File: src/rtl/memory_stage_lsu.sv
// Memory-stage load/store unit: decodes the M-stage access, runs a req/ack data-memory handshake
// (IDLE -> WAIT -> DONE, minimum 3 cycles) and holds o_StallM high until the DONE cycle.
module memory_stage_lsu #(
  parameter int TIMEOUT_CYCLES = 255,
  parameter int CNT_W          = 8
) (
  input  logic        i_Clk,
  input  logic        i_Reset,
  input  logic        i_MemReadM,
  input  logic        i_MemWriteM,
  input  logic [2:0]  i_Funct3M,
  input  logic [31:0] i_ALUResultM,
  input  logic [31:0] i_WriteDataM,
  input  logic        i_MemAck,
  input  logic [31:0] i_MemRData,
  output logic        o_MemReq,
  output logic        o_MemWe,
  output logic [31:0] o_MemAddr,
  output logic [31:0] o_MemWData,
  output logic [3:0]  o_MemBE,
  output logic        o_StallM,
  output logic [31:0] o_ReadDataM,
  output logic        o_MisalignM,
  output logic        o_IllegalM,
  output logic        o_BusErrM
);

  localparam logic [1:0] S_IDLE = 2'd0;
  localparam logic [1:0] S_WAIT = 2'd1;
  localparam logic [1:0] S_DONE = 2'd2;
  localparam logic [CNT_W-1:0] CNT_LAST = CNT_W'(TIMEOUT_CYCLES - 1);

  logic [1:0]       state;
  logic [CNT_W-1:0] cnt;
  logic [2:0]       lat_funct3;
  logic [1:0]       lat_off;
  logic             lat_load;

  logic        access, f3_ok, illegal, misalign, in_idle, start;
  logic [31:0] lane_wdata, shifted, load_val;
  logic [3:0]  lane_be;

  always_comb begin
    access  = i_MemReadM | i_MemWriteM;
    in_idle = (state == S_IDLE);
    case (i_Funct3M)
      3'b000, 3'b001, 3'b010: f3_ok = 1'b1;
      3'b100, 3'b101:         f3_ok = i_MemReadM;
      default:                f3_ok = 1'b0;
    endcase
    // Illegal wins over misaligned, so misalign is only raised for otherwise-legal accesses.
    illegal  = access & ((i_MemReadM & i_MemWriteM) | ~f3_ok);
    misalign = access & ~illegal &
               (((i_Funct3M[1:0] == 2'b01) & i_ALUResultM[0]) |
                ((i_Funct3M[1:0] == 2'b10) & (|i_ALUResultM[1:0])));
    start    = in_idle & access & ~illegal & ~misalign;
  end

  assign o_IllegalM  = in_idle & illegal;
  assign o_MisalignM = in_idle & misalign;
  assign o_StallM    = start | (state == S_WAIT);

  always_comb begin
    lane_wdata = i_WriteDataM;
    lane_be    = 4'b1111;
    if (i_MemWriteM) begin
      case (i_Funct3M[1:0])
        2'b00: begin
          lane_wdata = {4{i_WriteDataM[7:0]}};
          lane_be    = 4'b0001 << i_ALUResultM[1:0];
        end
        2'b01: begin
          lane_wdata = {2{i_WriteDataM[15:0]}};
          lane_be    = i_ALUResultM[1] ? 4'b1100 : 4'b0011;
        end
        default: begin
          lane_wdata = i_WriteDataM;
          lane_be    = 4'b1111;
        end
      endcase
    end
  end

  // Extraction works from the IDLE-cycle snapshot; the M-stage inputs may change while stalled.
  always_comb begin
    shifted  = i_MemRData >> {lat_off, 3'b000};
    load_val = '0;
    if (lat_load) begin
      case (lat_funct3)
        3'b000:  load_val = {{24{shifted[7]}}, shifted[7:0]};
        3'b100:  load_val = {24'b0, shifted[7:0]};
        3'b001:  load_val = {{16{shifted[15]}}, shifted[15:0]};
        3'b101:  load_val = {16'b0, shifted[15:0]};
        default: load_val = i_MemRData;
      endcase
    end
  end

  always_ff @(posedge i_Clk) begin
    if (i_Reset) begin
      state       <= S_IDLE;
      cnt         <= '0;
      lat_funct3  <= '0;
      lat_off     <= '0;
      lat_load    <= 1'b0;
      o_MemReq    <= 1'b0;
      o_MemWe     <= 1'b0;
      o_MemAddr   <= '0;
      o_MemWData  <= '0;
      o_MemBE     <= '0;
      o_ReadDataM <= '0;
      o_BusErrM   <= 1'b0;
    end else begin
      case (state)
        S_IDLE: begin
          cnt <= '0;
          if (start) begin
            o_MemReq   <= 1'b1;
            o_MemWe    <= i_MemWriteM;
            o_MemAddr  <= {i_ALUResultM[31:2], 2'b00};
            o_MemWData <= lane_wdata;
            o_MemBE    <= lane_be;
            lat_funct3 <= i_Funct3M;
            lat_off    <= i_ALUResultM[1:0];
            lat_load   <= i_MemReadM;
            state      <= S_WAIT;
          end
        end
        S_WAIT: begin
          cnt <= cnt + CNT_W'(1);
          if (i_MemAck) begin
            o_MemReq    <= 1'b0;
            o_ReadDataM <= load_val;
            state       <= S_DONE;
          end else if (cnt == CNT_LAST) begin
            o_MemReq    <= 1'b0;
            o_ReadDataM <= '0;
            o_BusErrM   <= 1'b1;
            state       <= S_DONE;
          end
        end
        S_DONE: begin
          cnt         <= '0;
          o_ReadDataM <= '0;
          o_BusErrM   <= 1'b0;
          state       <= S_IDLE;
        end
        default: begin
          cnt   <= '0;
          state <= S_IDLE;
        end
      endcase
    end
  end

endmodule

File: config.mk
export PLATFORM = ihp-sg13g2
export DESIGN_NAME = memory_stage_lsu
export DESIGN_NICKNAME = d
export VERILOG_FILES = /design/src/rtl/memory_stage_lsu.sv
export SDC_FILE = /design/constraint.sdc
export NUM_CORES = 1
export LEC_CHECK = 0
export BUFFER_PORTS_ARGS = -buffer_cell sg13g2_buf_1
export CAP_MARGIN = 5
export CORE_MARGIN = 22
export CORE_UTILIZATION = 30
export CTS_CLUSTER_DIAMETER = 150
export DETAILED_ROUTE_END_ITERATION = 6
export PLACE_DENSITY_LB_ADDON = 0.3
export SYNTH_ARGS = -nofsm -noshare
export SYNTH_HDL_FRONTEND = slang
export SYNTH_SLANG_ARGS = --single-unit
File: constraint.sdc
create_clock -name i_Clk -period 2.6 [get_ports i_Clk]
set_clock_uncertainty 0.1 [all_clocks]
set_input_delay 0.26 -clock i_Clk [delete_from_list [all_inputs] [get_ports i_Clk]]
set_output_delay 0.26 -clock i_Clk [all_outputs]
set_load 0.01 [all_outputs]
File: ihp-sg13g2_excerpts/config.mk
# Excerpt of ihp-sg13g2/config.mk
# The design's config.mk overrides what is set with ?=.
export DONT_USE_CELLS += \
sg13g2_lgcp_1 \
sg13g2_sighold \
sg13g2_slgcp_1 \
sg13g2_dfrbp_2
export CORE_MARGIN ?= 17.5
export PLACE_DENSITY ?= 0.65
export MIN_ROUTING_LAYER    ?= Metal2
export MAX_ROUTING_LAYER    ?= Metal5
File: ihp-sg13g2_excerpts/tech.lef
# Excerpt of ihp-sg13g2/lef/sg13g2_tech.lef
LAYER Metal1
  TYPE ROUTING ;
  DIRECTION HORIZONTAL ;
  PITCH 0.42 ;
  WIDTH 0.16 ;
END Metal1
LAYER Metal2
  TYPE ROUTING ;
  DIRECTION VERTICAL ;
  PITCH 0.48 ;
  WIDTH 0.20 ;
END Metal2
LAYER Metal3
  TYPE ROUTING ;
  DIRECTION HORIZONTAL ;
  PITCH 0.42 ;
  WIDTH 0.20 ;
END Metal3
LAYER Metal4
  TYPE ROUTING ;
  DIRECTION VERTICAL ;
  PITCH 0.48 ;
  WIDTH 0.20 ;
END Metal4
LAYER Metal5
  TYPE ROUTING ;
  DIRECTION HORIZONTAL ;
  PITCH 0.42 ;
  WIDTH 0.20 ;
END Metal5
# Excerpt of ihp-sg13g2/lef/sg13g2_stdcell.lef
SITE CoreSite
  CLASS CORE ;
  SIZE 0.48 BY 3.78 ;
END CoreSite
File: ihp-sg13g2_excerpts/setRC.tcl
# Excerpt of ihp-sg13g2/setRC.tcl
# kohm/um and pF/um, for estimates until the routed wires are extracted.
set_layer_rc -layer Metal2 -resistance 2.53519E-03 -capacitance 1.69121E-04
set_layer_rc -layer Metal3 -resistance 1.54329E-03 -capacitance 1.82832E-04
set_layer_rc -layer Metal4 -resistance 6.31424E-04 -capacitance 1.66454E-04
set_layer_rc -layer Metal5 -resistance 6.84051E-04 -capacitance 8.57431E-05
set_wire_rc -signal -resistance 2.07259E-03 -capacitance 1.73072E-04
set_wire_rc -clock -resistance 2.48603E-03 -capacitance 1.44812E-04
File: ihp-sg13g2_excerpts/cells.lib
/* An excerpt, not the whole library; the values are those that the flow read. It holds, for a
   selection of cell families, the type with the most total area after synthesis (run 1). Some cells
   of the worst setup path after synthesis (run 1) are included. Some of that path's arcs have their
   delay table, in full. Further tables are examples, with their first few index points only. Other
   cells, attributes and tables are omitted. */
/* ihp-sg13g2/lib/sg13g2_stdcell_typ_1p20V_25C.lib */
library (sg13g2_stdcell_typ_1p20V_25C) {
  delay_model : table_lookup;
  capacitive_load_unit (1,pf);
  leakage_power_unit : "1pW";
  time_unit : "1ns";
  voltage_unit : "1V";
  input_threshold_pct_fall : 50;
  input_threshold_pct_rise : 50;
  nom_temperature : 25;
  nom_voltage : 1.2;
  output_threshold_pct_fall : 50;
  output_threshold_pct_rise : 50;
  slew_lower_threshold_pct_fall : 20;
  slew_lower_threshold_pct_rise : 20;
  slew_upper_threshold_pct_fall : 80;
  slew_upper_threshold_pct_rise : 80;
  operating_conditions (sg13g2_stdcell_typ_1p20V_25C) {
    process : 1;
    temperature : 25;
    voltage : 1.2;
  }
  lu_table_template (TIMING_DELAY_7x7ds1) {
    variable_1 : input_net_transition;
    variable_2 : total_output_net_capacitance;
  }
  power_lut_template (passive_POWER_7x1ds1) {
    variable_1 : input_transition_time;
  }
  cell (sg13g2_a21oi_1) {
    area : 9.072;
    cell_leakage_power : 114.477;
    pin (Y) {
      direction : "output";
      function : "!((A1*A2)+B1)";
    }
    pin (A1) {
      direction : "input";
      capacitance : 0.00301392;
    }
    pin (A2) {
      direction : "input";
      capacitance : 0.00304949;
    }
    pin (B1) {
      direction : "input";
      capacitance : 0.00287829;
    }
  }
  cell (sg13g2_dfrbpq_1) {
    area : 48.9888;
    cell_leakage_power : 510.516;
    pin (Q) {
      direction : "output";
      function : "IQ";
    }
    pin (CLK) {
      direction : "input";
      capacitance : 0.00276968;
      internal_power () {
        rise_power (passive_POWER_7x1ds1) {
          index_1 ("0.0186, 0.0966");
          values ( \
            "0.0110468, 0.0106605" \
          );
        }
      }
    }
    pin (D) {
      direction : "input";
      capacitance : 0.00141962;
    }
    pin (RESET_B) {
      direction : "input";
      capacitance : 0.00508666;
    }
    ff (IQ,IQN) {
      clear : "RESET_B'";
      clocked_on : "CLK";
      next_state : "D";
    }
  }
  cell (sg13g2_mux2_1) {
    area : 18.144;
    cell_leakage_power : 246.339;
    pin (X) {
      direction : "output";
      function : "(!S*A0)+(S*A1)";
    }
    pin (A0) {
      direction : "input";
      capacitance : 0.00278055;
    }
    pin (A1) {
      direction : "input";
      capacitance : 0.00288461;
    }
    pin (S) {
      direction : "input";
      capacitance : 0.00505031;
    }
  }
  cell (sg13g2_nand2_1) {
    area : 7.2576;
    cell_leakage_power : 81.2456;
    pin (Y) {
      direction : "output";
      function : "!(A*B)";
    }
    pin (A) {
      direction : "input";
      capacitance : 0.00288593;
    }
    pin (B) {
      direction : "input";
      capacitance : 0.00297812;
    }
  }
  cell (sg13g2_nand4_1) {
    area : 10.8864;
    pin (Y) {
      direction : "output";
      function : "!(A*B*C*D)";
      timing () {
        related_pin : "D";
        timing_sense : negative_unate;
        timing_type : combinational;
        cell_fall (TIMING_DELAY_7x7ds1) {
          index_1 ("0.0186, 0.0966, 0.174, 0.3294, 0.6408, 1.263, 2.5074");
          index_2 ("0.001, 0.0234, 0.039, 0.0648, 0.108, 0.18, 0.3");
          values ( \
            "0.0829563, 0.26089, 0.383439, 0.585524, 0.924268, 1.4886, 2.429", \
            "0.108794, 0.289985, 0.412895, 0.615797, 0.954387, 1.51909, 2.45905", \
            "0.1265, 0.313436, 0.436884, 0.639755, 0.978807, 1.54337, 2.48389", \
            "0.15249, 0.354015, 0.480567, 0.684932, 1.02435, 1.58912, 2.53059", \
            "0.187634, 0.422377, 0.557601, 0.77073, 1.11463, 1.68012, 2.62139", \
            "0.228723, 0.531543, 0.685669, 0.918641, 1.28188, 1.86062, 2.80524", \
            "0.284925, 0.693449, 0.885356, 1.15815, 1.56272, 2.18255, 3.1595" \
          );
        }
      }
    }
    pin (A) {
      direction : "input";
      capacitance : 0.00287103;
    }
    pin (B) {
      direction : "input";
      capacitance : 0.00301034;
    }
    pin (C) {
      direction : "input";
      capacitance : 0.00302907;
    }
    pin (D) {
      direction : "input";
      capacitance : 0.00299934;
    }
  }
  cell (sg13g2_o21ai_1) {
    area : 9.072;
    pin (Y) {
      direction : "output";
      function : "!((A1+A2)*B1)";
      timing () {
        related_pin : "A2";
        timing_sense : negative_unate;
        timing_type : combinational;
        cell_rise (TIMING_DELAY_7x7ds1) {
          index_1 ("0.0186, 0.0966, 0.174, 0.3294, 0.6408, 1.263, 2.5074");
          index_2 ("0.001, 0.0234, 0.039, 0.0648, 0.108, 0.18, 0.3");
          values ( \
            "0.0584838, 0.216364, 0.323736, 0.501108, 0.797254, 1.29094, 2.11355", \
            "0.0878974, 0.251992, 0.359716, 0.537206, 0.834034, 1.32767, 2.1505", \
            "0.108542, 0.286795, 0.394957, 0.572486, 0.869307, 1.3633, 2.186", \
            "0.138326, 0.351492, 0.466028, 0.646014, 0.942668, 1.43697, 2.25916", \
            "0.182284, 0.454787, 0.590403, 0.787454, 1.09313, 1.58775, 2.4096", \
            "0.246029, 0.602823, 0.773941, 1.01491, 1.36082, 1.8818, 2.7062", \
            "0.341258, 0.812032, 1.03885, 1.34698, 1.78162, 2.39048, 3.28783" \
          );
        }
      }
    }
    pin (A1) {
      direction : "input";
      capacitance : 0.00337155;
    }
    pin (A2) {
      direction : "input";
      capacitance : 0.0033406;
    }
    pin (B1) {
      direction : "input";
      capacitance : 0.00320963;
    }
  }
}
Use of the excerpt's cells after synthesis (run 1)
{"lib_cell": "dfrbpq_1", "count": 117, "area_um2": 5731.7}
{"lib_cell": "nand2_1", "count": 112, "area_um2": 812.9}
{"lib_cell": "a21oi_1", "count": 79, "area_um2": 716.7}
{"lib_cell": "mux2_1", "count": 26, "area_um2": 471.7}
{"lib_cell": "o21ai_1", "count": 46, "area_um2": 417.3}
{"lib_cell": "nand4_1", "count": 10, "area_um2": 108.9}
{"lib_cell": "other types (31)", "count": 271, "area_um2": 2466.9}
{"lib_cell": "total", "count": 661, "area_um2": 10726.1}

Slew, load and delay along the worst setup path after synthesis (run 1)
No wires, ideal clock.
{"block": "synth_path_start", "path_kind": "input-to-output", "port_arrival_ns": 0.2600}
{"lib_cell": "buf_2", "arc": "A->X", "edges": "fall->fall", "input_slew_ns": 0.0000, "fanout": 7, "load_cap_pF": 0.0220, "cell_delay_ns": 0.0804}
{"lib_cell": "o21ai_1", "arc": "A2->Y", "edges": "fall->rise", "input_slew_ns": 0.0456, "fanout": 2, "load_cap_pF": 0.0062, "cell_delay_ns": 0.1059}
{"lib_cell": "nand4_1", "arc": "D->Y", "edges": "rise->fall", "input_slew_ns": 0.1005, "fanout": 3, "load_cap_pF": 0.0079, "cell_delay_ns": 0.1659}
{"lib_cell": "nor2_1", "arc": "B->Y", "edges": "fall->rise", "input_slew_ns": 0.1289, "fanout": 1, "load_cap_pF": 0.0027, "cell_delay_ns": 0.0749}
{"lib_cell": "buf_2", "arc": "A->X", "edges": "rise->rise", "input_slew_ns": 0.0615, "fanout": 7, "load_cap_pF": 0.0186, "cell_delay_ns": 0.1039}
{"lib_cell": "buf_2", "arc": "A->X", "edges": "rise->rise", "input_slew_ns": 0.0506, "fanout": 10, "load_cap_pF": 0.0293, "cell_delay_ns": 0.1150}
{"lib_cell": "or2_1", "arc": "A->X", "edges": "rise->rise", "input_slew_ns": 0.0707, "fanout": 1, "load_cap_pF": 0.0100, "cell_delay_ns": 0.1078}
{"block": "synth_capture", "arrival_time_ns": 1.0139, "required_time_ns": 2.2400, "slack_ns": 1.2261}

==> results.txt, run 1 <==
Before antenna repair, the detailed router went through 4 iterations. The buffers inserted during post-CTS setup optimization came out at 0. In this run the power spent charging and discharging nets is 0.989 mW.

The clock root buffer is sg13g2_buf_8. The number of buffers added by the clock tree synthesis step came out at around 50. Hold is met by between 0.02 and 0.03 ns. The biggest area consumer among synthesized cells is sg13g2_dfrbpq_1. The final routed wirelength across all metal layers is a little under 30 mm. The CTS tree is built. The final max-slew violation count came out at 0. After clock tree synthesis, the clock-pin slew on the worst setup and hold paths is about 0.020 ns. Setup repair after global routing left no endpoint under its margin. Counting flops and latches in the post-synthesis netlist gives 117. The Metal2 global-route usage came out at between 10% and 20%. The number of fill cells came out at between 2,000 and 2,500.

The Metal4 layer wire length in the routed design is roughly 280 um. The net count of the finished layout is roughly 1,200. The wire length per cell after detailed routing is around 26 um. The worst setup path is captured at an output port. The sequential-to-total area share from yosys stat is roughly 53%.

Entering global routing, the biggest net connects 17 pins. For this run, design rule violations remaining after detail routing come to 0. For this block, wires on Metal2 add up to 14.3 mm.

The post-route antenna net violation count came out at 0. The clock net in this run drives a total of 117 sinks. The design draws 5.54 mW. The weighted congestion reported at the end of routability-driven placement is between 0.6 and 0.7. Traced cell by cell, the critical path runs through dlygate4sd3_1 -> buf_1 -> o21ai_1 -> nand4_1 -> nor2_1 -> buf_1 -> or2_1 -> buf_1.

The area taken by multi-input logic gates is around 4300 um2. The count of synthesis-stage warnings from yosys came out at 1. The setup total negative slack came out at 0 ns. Global routing consumed, on the Metal3 layer, around an eighth of the routing resources.

After floorplanning, the core was sized to cover between 30,000 and 40,000 um2. Among all stages on the critical path, the largest delay is contributed by sg13g2_dlygate4sd3_1. The cell seen most often among critical-path stages is sg13g2_buf_1. The power density of the placed cells came out at roughly 360 nW/um2. Global routing consumed, on the Metal4 layer, less than 1% of the routing resources.

The number of hold violations in the final report came out at 0. In this run the mean area of a mapped cell was ~16 um2. The class of the most critical setup path is primary input to output port. In this design, the largest share of critical-path delay is due to buffers and inverters.

The final critical path takes up about three quarters of the cycle. The cell internal power dissipation is between 4 and 5 mW. The most crowded layer after global routing is Metal2. The via density per instance is slightly above 5. The die span in x came out at 233 um. The distinct cell type count of the synthesized netlist is 37. The maximum root-to-sink buffer count came out at 3. The maximum clock frequency is between 0.5 and 0.6 GHz. The DRC violation total after the first TritonRoute iteration came out at between 200 and 250. The floorplan step defined a die boundary enclosing 54,300 um2. The number of max-fanout violations in the final report is 1. The post-place instance area is between 10,000 and 15,000 um2. The signal arrival time at the worst endpoint is about 1.6 ns. The vertical die dimension came out at 233 um. The clock network fraction of design power is 46.2%. The layout cell share with drive strength beyond 1 is under 10%.

In the synthesized netlist the dominant register cell turns out to be sg13g2_dfrbpq_1. The final reports fail on fanout limit. The headroom to the max-slew limit came out at ~83%.

The count of H-tree levels built during CTS is 5. After synthesis, the most frequently instantiated cells are sg13g2_dfrbpq_1, sg13g2_nand2_1, sg13g2_a21oi_1. The sequential cell area is between 5000 and 6000 um2. The worst-path maximum fanout came out at 7. The maximum single-stage delay on the critical path is about 0.37 ns. The quantity of hold-fixing buffers added after cts came out at 48.

The switching share of power is between 10% and 20%. The run finished, with violations left. In this run the biggest area consumer among cell types represents a little over half of the synthesized area. The number of antenna violations at the first check in global routing is 0. The count of port buffers added during placement came out at 207.

The via count of the first global-routing pass is approximately 6,100. The slew at the pin with the worst max-slew slack is ~0.44 ns. The count of vias placed by the detailed router is 5,613. The combinational power share is 7.5%. The global-route usage over all layers came out at under 10%. The flow inserted 0 tap cells. The residual overflow from global routing is 0. Sequential cells burn around 46% of the power.

Detailed placement finished with a half-perimeter wire length of around 23 mm. The synthesized netlist occupies a cell area of between 10,000 and 15,000 um2. The worst voltage drop across the vdd grid is 9290 uV.

The most common cell in the synthesized netlist is sg13g2_dfrbpq_1. The initial core utilization is between 30% and 40%. The worst setup path is launched from a primary input.

In this run, post-CTS repair resized a total of 0 instances. The number of maximum-capacitance violations came out at 0. Ranked by total cell area, the synthesized netlist is headed by sg13g2_dfrbpq_1, sg13g2_nand2_1, sg13g2_a21oi_1, sg13g2_mux2_1, sg13g2_nor2_1. The final count of negative-setup-slack endpoints is 0. For this design the static power due to leakage is about 1300 nW. The count of buffer and inverter cells on the critical path is 4. The count of pins on the block boundary is 210. The Metal3 wire length came out at between 10 and 15 mm. Subtracting the final worst setup slack from the clock period gives around 2 ns. The path class of the tightest hold or removal check is primary input to register.

The total inserted antenna cells came out at 0. The post-route standard cell area excluding fillers came out at around 16,000 um2. Relative to the synthesized area, the layout overhead comes to 44.9%.

The count of standard-cell rows is just under 50. The number of instances in the synthesized netlist came out at about 660. The global-route wire length before repair is 43.8 mm. For the worst setup path, the data required time is about 2.2 ns. The later pin in the worst-skew pair is clocked with a latency of 0.37 ns.
through the flow:
stage,util [%],std cells,setup WS [ns]
floorplan,-,778,1.23
global placement,37.5,999,0.764
detailed placement,37.5,999,0.685
CTS,44.2,1107,0.609
global route,44.5,1113,0.505
finish,44.5,1113,0.619
power by group through the flow:
| stage | Clock [mW] | Combinational [mW] | Sequential (mW) |
|---|---|---|---|
| detailed placement | 0 | 0.363 | 2.58 |
| finish | 2.56 | 0.416 | 2.56 |
| CTS | 2.60 | 0.409 | 2.56 |
| global placement | 0 | 0.360 | 2.58 |
| global route | 2.70 | 0.466 | 2.57 |
| floorplan | 0 | 0.204 | 2.59 |
worst paths after layout:
path | startpoint | end | slack [ns] | cells past startpoint
max | i_Funct3M[2] | o_StallM | 0.62 | 8
min | i_MemRData[4] | o_ReadDataM[4] | 0.03 | 3
max reg2reg | lat_off[1] | o_ReadDataM[31] | 0.70 | 6
min reg2reg | o_MemWData[5] | o_MemWData[5] | 0.19 | 2
metal layers:
metal | share of wire [%] | vias up
Metal5 | 0.020 | -
Metal4 | 0.95 | 2
Metal3 | 50 | 36
Metal2 | 49 | 2472
Metal1 | - | 3103
kinds of logic after synthesis:
family / after synthesis / synth area share (%)
flip-flops: 117 / 53.4
buffers and inverters: 87 / 6.11
multiplexers: 27 / 4.75
AND/OR/NAND/NOR: 266 / 20.6
XOR/XNOR: 8 / 1.08
AO/OA/AOI/OAI: 154 / 13.9
other: 2 / 0.135
sequential cells by signal (all words and copies together), names as in the netlist:
name and flops:
o_MemAddr 30, o_MemWe 1, o_BusErrM 1, o_ReadDataM 32, state 2, o_MemReq 1, lat_load 1, lat_funct3 3
lat_off 2, o_MemBE 4, cnt 8, o_MemWData 32
cells in the final DEF (no fill, tap or decap), types with 3 or more instances in the layout:
cell type             netlist  final
sg13g2_buf_1               25    272
sg13g2_dfrbpq_1           117    117
sg13g2_tiehi                1    117
sg13g2_nand2_1            112    112
sg13g2_a21oi_1             79     79
sg13g2_nor2_1              63     63
sg13g2_dlygate4sd3_1        0     54
sg13g2_o21ai_1             46     46
sg13g2_inv_1               35     46
sg13g2_buf_8                1     33
sg13g2_nand3_1             26     26
sg13g2_mux2_1              26     26
sg13g2_a22oi_1             17     17
sg13g2_buf_16               0     16
sg13g2_nor3_1              13     13
sg13g2_nor2b_1             12     12
sg13g2_nand4_1             10     10
sg13g2_or3_1               10     10
sg13g2_a21oi_2             10     10
sg13g2_xor2_1               6      6
sg13g2_or2_1                4      4
sg13g2_or4_1                3      3
sg13g2_nand2b_1             3      3
final cells by class:
type / count / share of cell area (%)
Inverter: 36 / 1.30
Sequential cell: 117 / 36.9
Clock buffer: 49 / 9.68
Timing Repair Buffer: 326 / 18.4
Multi-Input combinational cell: 455 / 27.8
Tie cell: 119 / 5.56
Clock inverter: 11 / 0.385
worst min-delay path, cell delays in order:
cell,delay [ns]
sg13g2_buf_1,0.06
sg13g2_a21oi_1,0.09
sg13g2_o21ai_1,0.06
(Power assumes the default switching activity.)
==> inputs of run 2 (changes only) <==
==> constraint.sdc (replaced) <==
create_clock -name i_Clk -period 2.05 [get_ports i_Clk]
set_clock_uncertainty 0.1 [all_clocks]
set_input_delay 0.205 -clock i_Clk [delete_from_list [all_inputs] [get_ports i_Clk]]
set_output_delay 0.205 -clock i_Clk [all_outputs]
set_load 0.01 [all_outputs]
==> results.txt, run 2 (synthesis results as in run 1) <==
Leaving out fill and tap cells, the most frequent cells in the layout are sg13g2_buf_1, sg13g2_dfrbpq_1, sg13g2_tiehi, sg13g2_nand2_1, sg13g2_a21oi_1. The net switching power came out at 1.27 mW (+28%). The final critical path takes up roughly 90% of the cycle. The count of port buffers added during placement was 207 (unchanged). The combinational power share came out at 7.9% (+0.4 points). The remaining design rule violation count is 0 (unchanged). The area taken by multi-input logic gates came out at 4330 um2 (unchanged). The worst-path maximum fanout came out at 8 (+1).

The residual overflow from global routing is 0 (unchanged). The final routed wirelength across all metal layers was 30.2 mm (+2.8%). By startpoint and endpoint, the worst setup path is classified as primary input to output port.

Based on the critical path, the design can be clocked at up to around 0.53 GHz. The static power due to leakage was 1280 nW (-0.93%). The number of max-fanout violations in the final report is 1 (unchanged). The vertical die dimension is 233 um (unchanged).

The pin count of the biggest net entering global routing came out at 17 (unchanged). The headroom to the max-slew limit is 84.0% (+1.4 points). The signal arrival time at the worst endpoint is 1.58 ns (-0.04 ns). The global-route wire length before repair came out at 45.4 mm (+3.6%). The number of buffers added by the clock tree synthesis step came out at 49 (unchanged). The number of antenna violations at the first check in global routing is 0 (unchanged). TritonCTS built the clock tree. The first-pass iteration count of the detailed router is 4 (unchanged). The layout cell share with drive strength beyond 1 came out at 6.08% (+0.24 points). The sequential group share of total power came out at 46.1% (-0.2 points). The count of H-tree levels built during CTS came out at 5 (unchanged).

The placed wire-length estimate is 23.7 mm (+1.8%). The worst path in the final design needs a cycle of between 1.5 and 2 ns, including I/O delays and setup. The post-cts repair resize count came out at 0 (unchanged). The largest registers in the layout are o_MemWData x32, o_ReadDataM x32, o_MemAddr x30. The area growth from synthesis to layout is 48.2%.

The wire length per cell after detailed routing came out at 26.7 um (+0.91%). The count of pins on the block boundary came out at 210 (unchanged). The final max-slew violation count is 0 (unchanged). The maximum root-to-sink buffer count is 3 (unchanged). The worst voltage drop across the vdd grid is 6840 uV (-26%). The count of vias placed by the detailed router came out at 5,717 (+1.9%). The slew at the pin with the worst max-slew slack came out at 0.400 ns (-0.0355 ns).

The total inserted antenna cells is 0 (unchanged). The number of fill cells was 2,120 (-2.1%). The die area is 54,300 um2 (unchanged). The worst path required time came out at 1.75 ns (-0.49 ns). The global-route usage over all layers was 7.47% (+0.23 points).

The count of standard-cell rows is 49 (unchanged). The DRC violation total after the first TritonRoute iteration was 185 (-10%). The kind of start point of the critical path is a primary input. The final count of negative-setup-slack endpoints came out at 0 (unchanged).

Leaving out fill and tap cells, the most frequent cell in the layout is sg13g2_buf_1. The die span in x was 233 um (unchanged). The tree is rooted in a sg13g2_buf_8. The number of maximum-capacitance violations is 0 (unchanged). The total power was 7.06 mW (+27%). The power density of the placed cells came out at 444 nW/um2 (+25%).

The setup total negative slack came out at 0 ns (unchanged). Setup repair after global routing left no endpoint under its margin. The weighted congestion reported at the end of routability-driven placement came to 0.598 (-0.62%). The sequential cell area is 5730 um2 (unchanged). The switching share of power is 18.0% (+0.13 points). The flow ran to the end, but the final reports show violations. The clock network fraction of design power is 46.1% (about the same).

The later-pin clock latency in the skew report is 0.36 ns (about the same). The initial core utilization came out at 30.7% (unchanged). The cell internal power dissipation is 5.79 mW (+27%). The via count of the first global-routing pass came to 6,294 (+3.3%). The number of hold violations in the final report came out at 0 (unchanged).

The kind of path behind the tightest hold check is primary input to register. The post-route antenna net violation count was 0 (unchanged). The CTS sink count came out at 117 (unchanged). The number of tap cells added at floorplan was 0 (unchanged). The clock edge transition at the registers on the reported setup and hold paths came out at 0.02 ns (about the same). The via density per instance is 5.04 (about the same).

The final reports fail on fanout limit. STA classifies the critical path endpoint as an output port. The area of the placeable core is 34,900 um2 (unchanged). The net count reported at finish came out at 1,229 (+1.7%).
==> run 2: metal layers <==
layer / wire length, um / part of all wire, % / up-vias / global-route usage, %
Metal1: - / - / 3140 / -
Metal2: 15100 / 50 / 2527 / 17.1
Metal3: 14900 / 49 / 50 / 13.1
Metal4: 197 / 0.65 / 0 / 0
Metal5: 0 / 0 / - / 0
==> run 2: what timing repair did <==
action / CTS / global route
hold buffers: 75 / 0
hold endpoints to repair: 75 / 0
endpoints found under the setup margin: 0 / 0
setup buffers: 0 / 0
==> run 2: layout make-up <==
class / instances / share of cell area, %
Clock inverter: 11 / 0.377
Timing Repair Buffer: 347 / 20.2
Inverter: 36 / 1.27
Clock buffer: 49 / 9.46
Tie cell: 119 / 5.43
Multi-Input combinational cell: 455 / 27.2
Sequential cell: 117 / 36.1
==> run 2: worst paths after layout <==
| kind | start | end | slack (ns) | cells past startpoint |
|---|---|---|---|---|
| setup reg to reg | lat_off[0] | o_ReadDataM[20] | 0.46 | 7 |
| setup / recovery | i_MemWriteM | o_StallM | 0.17 | 8 |
| hold / removal | i_Reset | o_BusErrM | 0.009 | 2 |
| hold reg to reg | o_ReadDataM[7] | o_ReadDataM[7] | 0.19 | 2 |
==> run 2: power groups by stage <==
| stage | clock network (mW) | registers (mW) | logic [mW] |
|---|---|---|---|
| after CTS | 3.30 | 3.25 | 0.553 |
| after global routing | 3.42 | 3.26 | 0.619 |
| final | 3.25 | 3.25 | 0.555 |
| after global placement | 0 | 3.28 | 0.458 |
| after floorplan | 0 | 3.28 | 0.259 |
| after detailed placement | 0 | 3.28 | 0.460 |
==> run 2: critical path, cell delays in order <==
cell and delay [ns]:
sg13g2_dlygate4sd3_1 0.37, sg13g2_buf_1 0.12, sg13g2_o21ai_1 0.14, sg13g2_nand4_1 0.20
sg13g2_nor2_1 0.10, sg13g2_buf_1 0.20, sg13g2_or2_1 0.13, sg13g2_buf_1 0.11
==> run 2: through the flow <==
stage                     instances  setup WS, ns  util [%]  hold slack [ns]  area [um2]
after detailed placement        999         0.356      37.5            0.181       13100
after CTS                      1134         0.139      45.5        0.0000380       15900
after global placement          999         0.360      37.5            0.177       13100
after global routing           1134        0.0153      45.5           0.0140       15900
after floorplan                 778         0.749         -            0.178       11600
final                          1134         0.169      45.5          0.00919       15900
==> inputs of run 3 (changes only) <==
--- a/config.mk
+++ b/config.mk
@@ -11,6 +11,7 @@
 export CORE_UTILIZATION = 30
 export CTS_CLUSTER_DIAMETER = 150
 export DETAILED_ROUTE_END_ITERATION = 6
+export HOLD_SLACK_MARGIN = 0.15
 export PLACE_DENSITY_LB_ADDON = 0.3
 export SYNTH_ARGS = -nofsm -noshare
 export SYNTH_HDL_FRONTEND = slang
==> results.txt, run 3 (synthesis results as in run 1) <==
The critical path is of the primary input to register type. The vertical die dimension is 233 um (unchanged). The number of buffers added by the clock tree synthesis step came out at 49 (unchanged). The net switching power came out at 1.27 mW (+0.19%). The area growth from synthesis to layout came out at 53.9%. The post-route standard cell area excluding fillers was 16,500 um2 (+3.8%).

Setup repair after global routing left no endpoint under its margin. The count of vias placed by the detailed router was 5,924 (+3.6%). The hold-critical path depth is 2 (unchanged). The critical path capture point type is a register.

The CTS sink count was 117 (unchanged). The number of placed instances, taps included came to 999 (unchanged). The initial core utilization is 30.7% (unchanged). The setup total negative slack came out at 0 ns (unchanged).

The library cell used most frequently in the layout, excluding fill and tap cells, is sg13g2_buf_1. The final count of negative-setup-slack endpoints came to 0 (unchanged). The signal arrival time at the worst endpoint came to 2.05 ns (+0.47 ns).

The number of fill cells is 2,073 (-2.2%). The combinational power share came to 8.6% (+0.7 points). The power density of the placed cells came out at 431 nW/um2 (-3.1%). The first-pass iteration count of the detailed router came out at 4 (unchanged). The worst-path maximum fanout came out at 7 (-1). The final critical-path required period is 1.92 ns (+0.0396 ns).

The beginning of the worst register-to-register path is state[0]. The final routed wirelength across all metal layers is 31.1 mm (+3.0%). The residual overflow from global routing came out at 0 (unchanged). The remaining design rule violation count is 0 (unchanged). The start point of the critical path is i_Reset. The run finished, with violations left. The post-route antenna net violation count is 0 (unchanged).

The later-pin clock latency in the skew report is 0.36 ns (about the same). The global-route wire length before repair is 46.9 mm (+3.1%). The count of port buffers added during placement is 207 (unchanged). TritonCTS built the clock tree. The switching share of power is 17.9% (-0.083 points). The worst path required time came out at 2.18 ns (+0.43 ns). The DRC violation total after the first TritonRoute iteration is 237 (+28%). The buffers inserted during post-CTS setup optimization came out at 0 (unchanged). The number of tap cells added at floorplan is 0 (unchanged). The worst voltage drop across the vdd grid is 6840 uV (about the same). The clock edge transition at the registers on the reported setup and hold paths is 0.03 ns (about the same). The headroom to the max-slew limit came out at 83.4% (-0.61 points).

The number of max-fanout violations in the final report came to 1 (unchanged). The net count reported at finish is 1,266 (+3.0%). The count of H-tree levels built during CTS is 5 (unchanged). The maximum clock frequency is 0.521 GHz (-2.1%). The maximum root-to-sink buffer count is 3 (unchanged). The weighted congestion reported at the end of routability-driven placement is 0.598 (unchanged).

The sequential cell area came out at 5730 um2 (unchanged). The area taken by multi-input logic gates was 4330 um2 (unchanged). The static power due to leakage came out at 1260 nW (-1.8%).

The layout cell share with drive strength beyond 1 came out at 6.06% (-0.021 points). The count of standard-cell rows came out at 49 (unchanged). The pin count of the biggest net entering global routing came out at 17 (unchanged). The worst setup slack for register-to-register paths came out at 0.16 ns (-0.30 ns). The number of non-filler instances in the completed layout came out at 1,171 (+3.3%). The final reports fail on fanout limit. The via density per instance came out at 5.06 (+0.35%).

Leaving out fill and tap cells, the most frequent cells in the layout are sg13g2_buf_1, sg13g2_dfrbpq_1, sg13g2_tiehi, sg13g2_nand2_1, sg13g2_dlygate4sd3_1. The global-route usage over all layers is 7.68% (+0.22 points). The sequential group share of total power came out at 45.8% (-0.3 points).

The worst register-to-register path ends at o_ReadDataM[9]. STA classifies the critical path startpoint as a primary input. The ratio of final minimum period to clock period came out at 93.7% (+1.9 points). The worst hold path belongs to the class register to register. The wire length per cell after detailed routing came out at 26.6 um (-0.26%).

The placed wire-length estimate is 23.7 mm (unchanged). The die span in x came out at 233 um (unchanged). The via count of the first global-routing pass is 6,461 (+2.7%). The clock network fraction of design power came out at 45.7% (-0.4 points). The largest registers in the layout are o_MemWData x32, o_ReadDataM x32, o_MemAddr x30.

The number of antenna violations at the first check in global routing is 0 (unchanged). The post-place instance area came out at 13,100 um2 (unchanged). In this run the worst setup path terminates at o_ReadDataM[9]. The worst hold slack is 0.185 ns (+0.176 ns). The final max-slew violation count came out at 0 (unchanged). The number of maximum-capacitance violations is 0 (unchanged). The total inserted antenna cells came out at 0 (unchanged).

The clock root buffer is sg13g2_buf_8. The cell internal power dissipation is 5.83 mW (+0.75%). The count of pins on the block boundary is 210 (unchanged). The area of the placeable core is 34,900 um2 (unchanged). The slew at the pin with the worst max-slew slack is 0.416 ns (+0.0153 ns). The final core area utilization is 47.2% (+1.7 points). The count of cells along the worst register-to-register path is 8 (+1). The number of hold violations in the final report was 0 (unchanged).

The die area is 54,300 um2 (unchanged).
-- run 3: routing by layer --
metal   vias to the layer above  GRT usage [%]  wire length, um
Metal3                       61           13.2            15000
Metal1                     3216              -                -
Metal5                        -              0                0
Metal4                        0              0              295
Metal2                     2647           18.0            15800
-- run 3: repair_timing --
item / CTS / global route
hold buffers: 112 / 0
gates resized for setup: 0 / 2
endpoints found under the setup margin: 0 / 3
endpoints found under the hold margin: 109 / 0
-- run 3: worst min path at each step --
stage,startpoint,to
2_1_floorplan,lat_funct3[2],lat_funct3[2]
4_1_cts,i_MemReadM,o_MemWData[8]
3_5_place_dp,o_ReadDataM[7],o_ReadDataM[7]
6_report,o_ReadDataM[7],o_ReadDataM[7]
3_3_place_gp,o_ReadDataM[2],o_ReadDataM[2]
5_1_grt,o_ReadDataM[15],o_ReadDataM[15]
-- run 3: power groups by stage --
stage          logic (mW)  clock network, mW  registers, mW
2_1_floorplan       0.259                  0           3.28
3_3_place_gp        0.458                  0           3.28
3_5_place_dp        0.460                  0           3.28
4_1_cts             0.603               3.30           3.25
5_1_grt             0.673               3.42           3.26
6_report            0.608               3.25           3.25
-- run 3: stage by stage --
step	setup slack [ns]	power [mW]
finish	0.129	7.11
global placement	0.360	3.73
detailed placement	0.356	3.74
global route	0.0407	7.35
CTS	0.0514	7.16
floorplan	0.749	3.54
-- run 3: cell type report --
class | instances | area share [%]
clock inverters | 11 | 0.363
clock buffers | 49 | 9.11
tie cells | 119 | 5.23
flip-flops and latches | 117 | 34.7
multi-input cells | 455 | 26.2
repair buffers | 384 | 23.1
inverters | 36 | 1.22
-- run 3: worst max-delay path: stages --
cell	delay [ns]
sg13g2_dlygate4sd3_1	0.37
sg13g2_buf_1	0.16
sg13g2_inv_4	0.04
sg13g2_nand4_1	0.19
sg13g2_buf_1	0.17
sg13g2_nor2_2	0.16
sg13g2_buf_1	0.21
sg13g2_a22oi_1	0.10
sg13g2_dlygate4sd3_1	0.40
sg13g2_o21ai_1	0.04
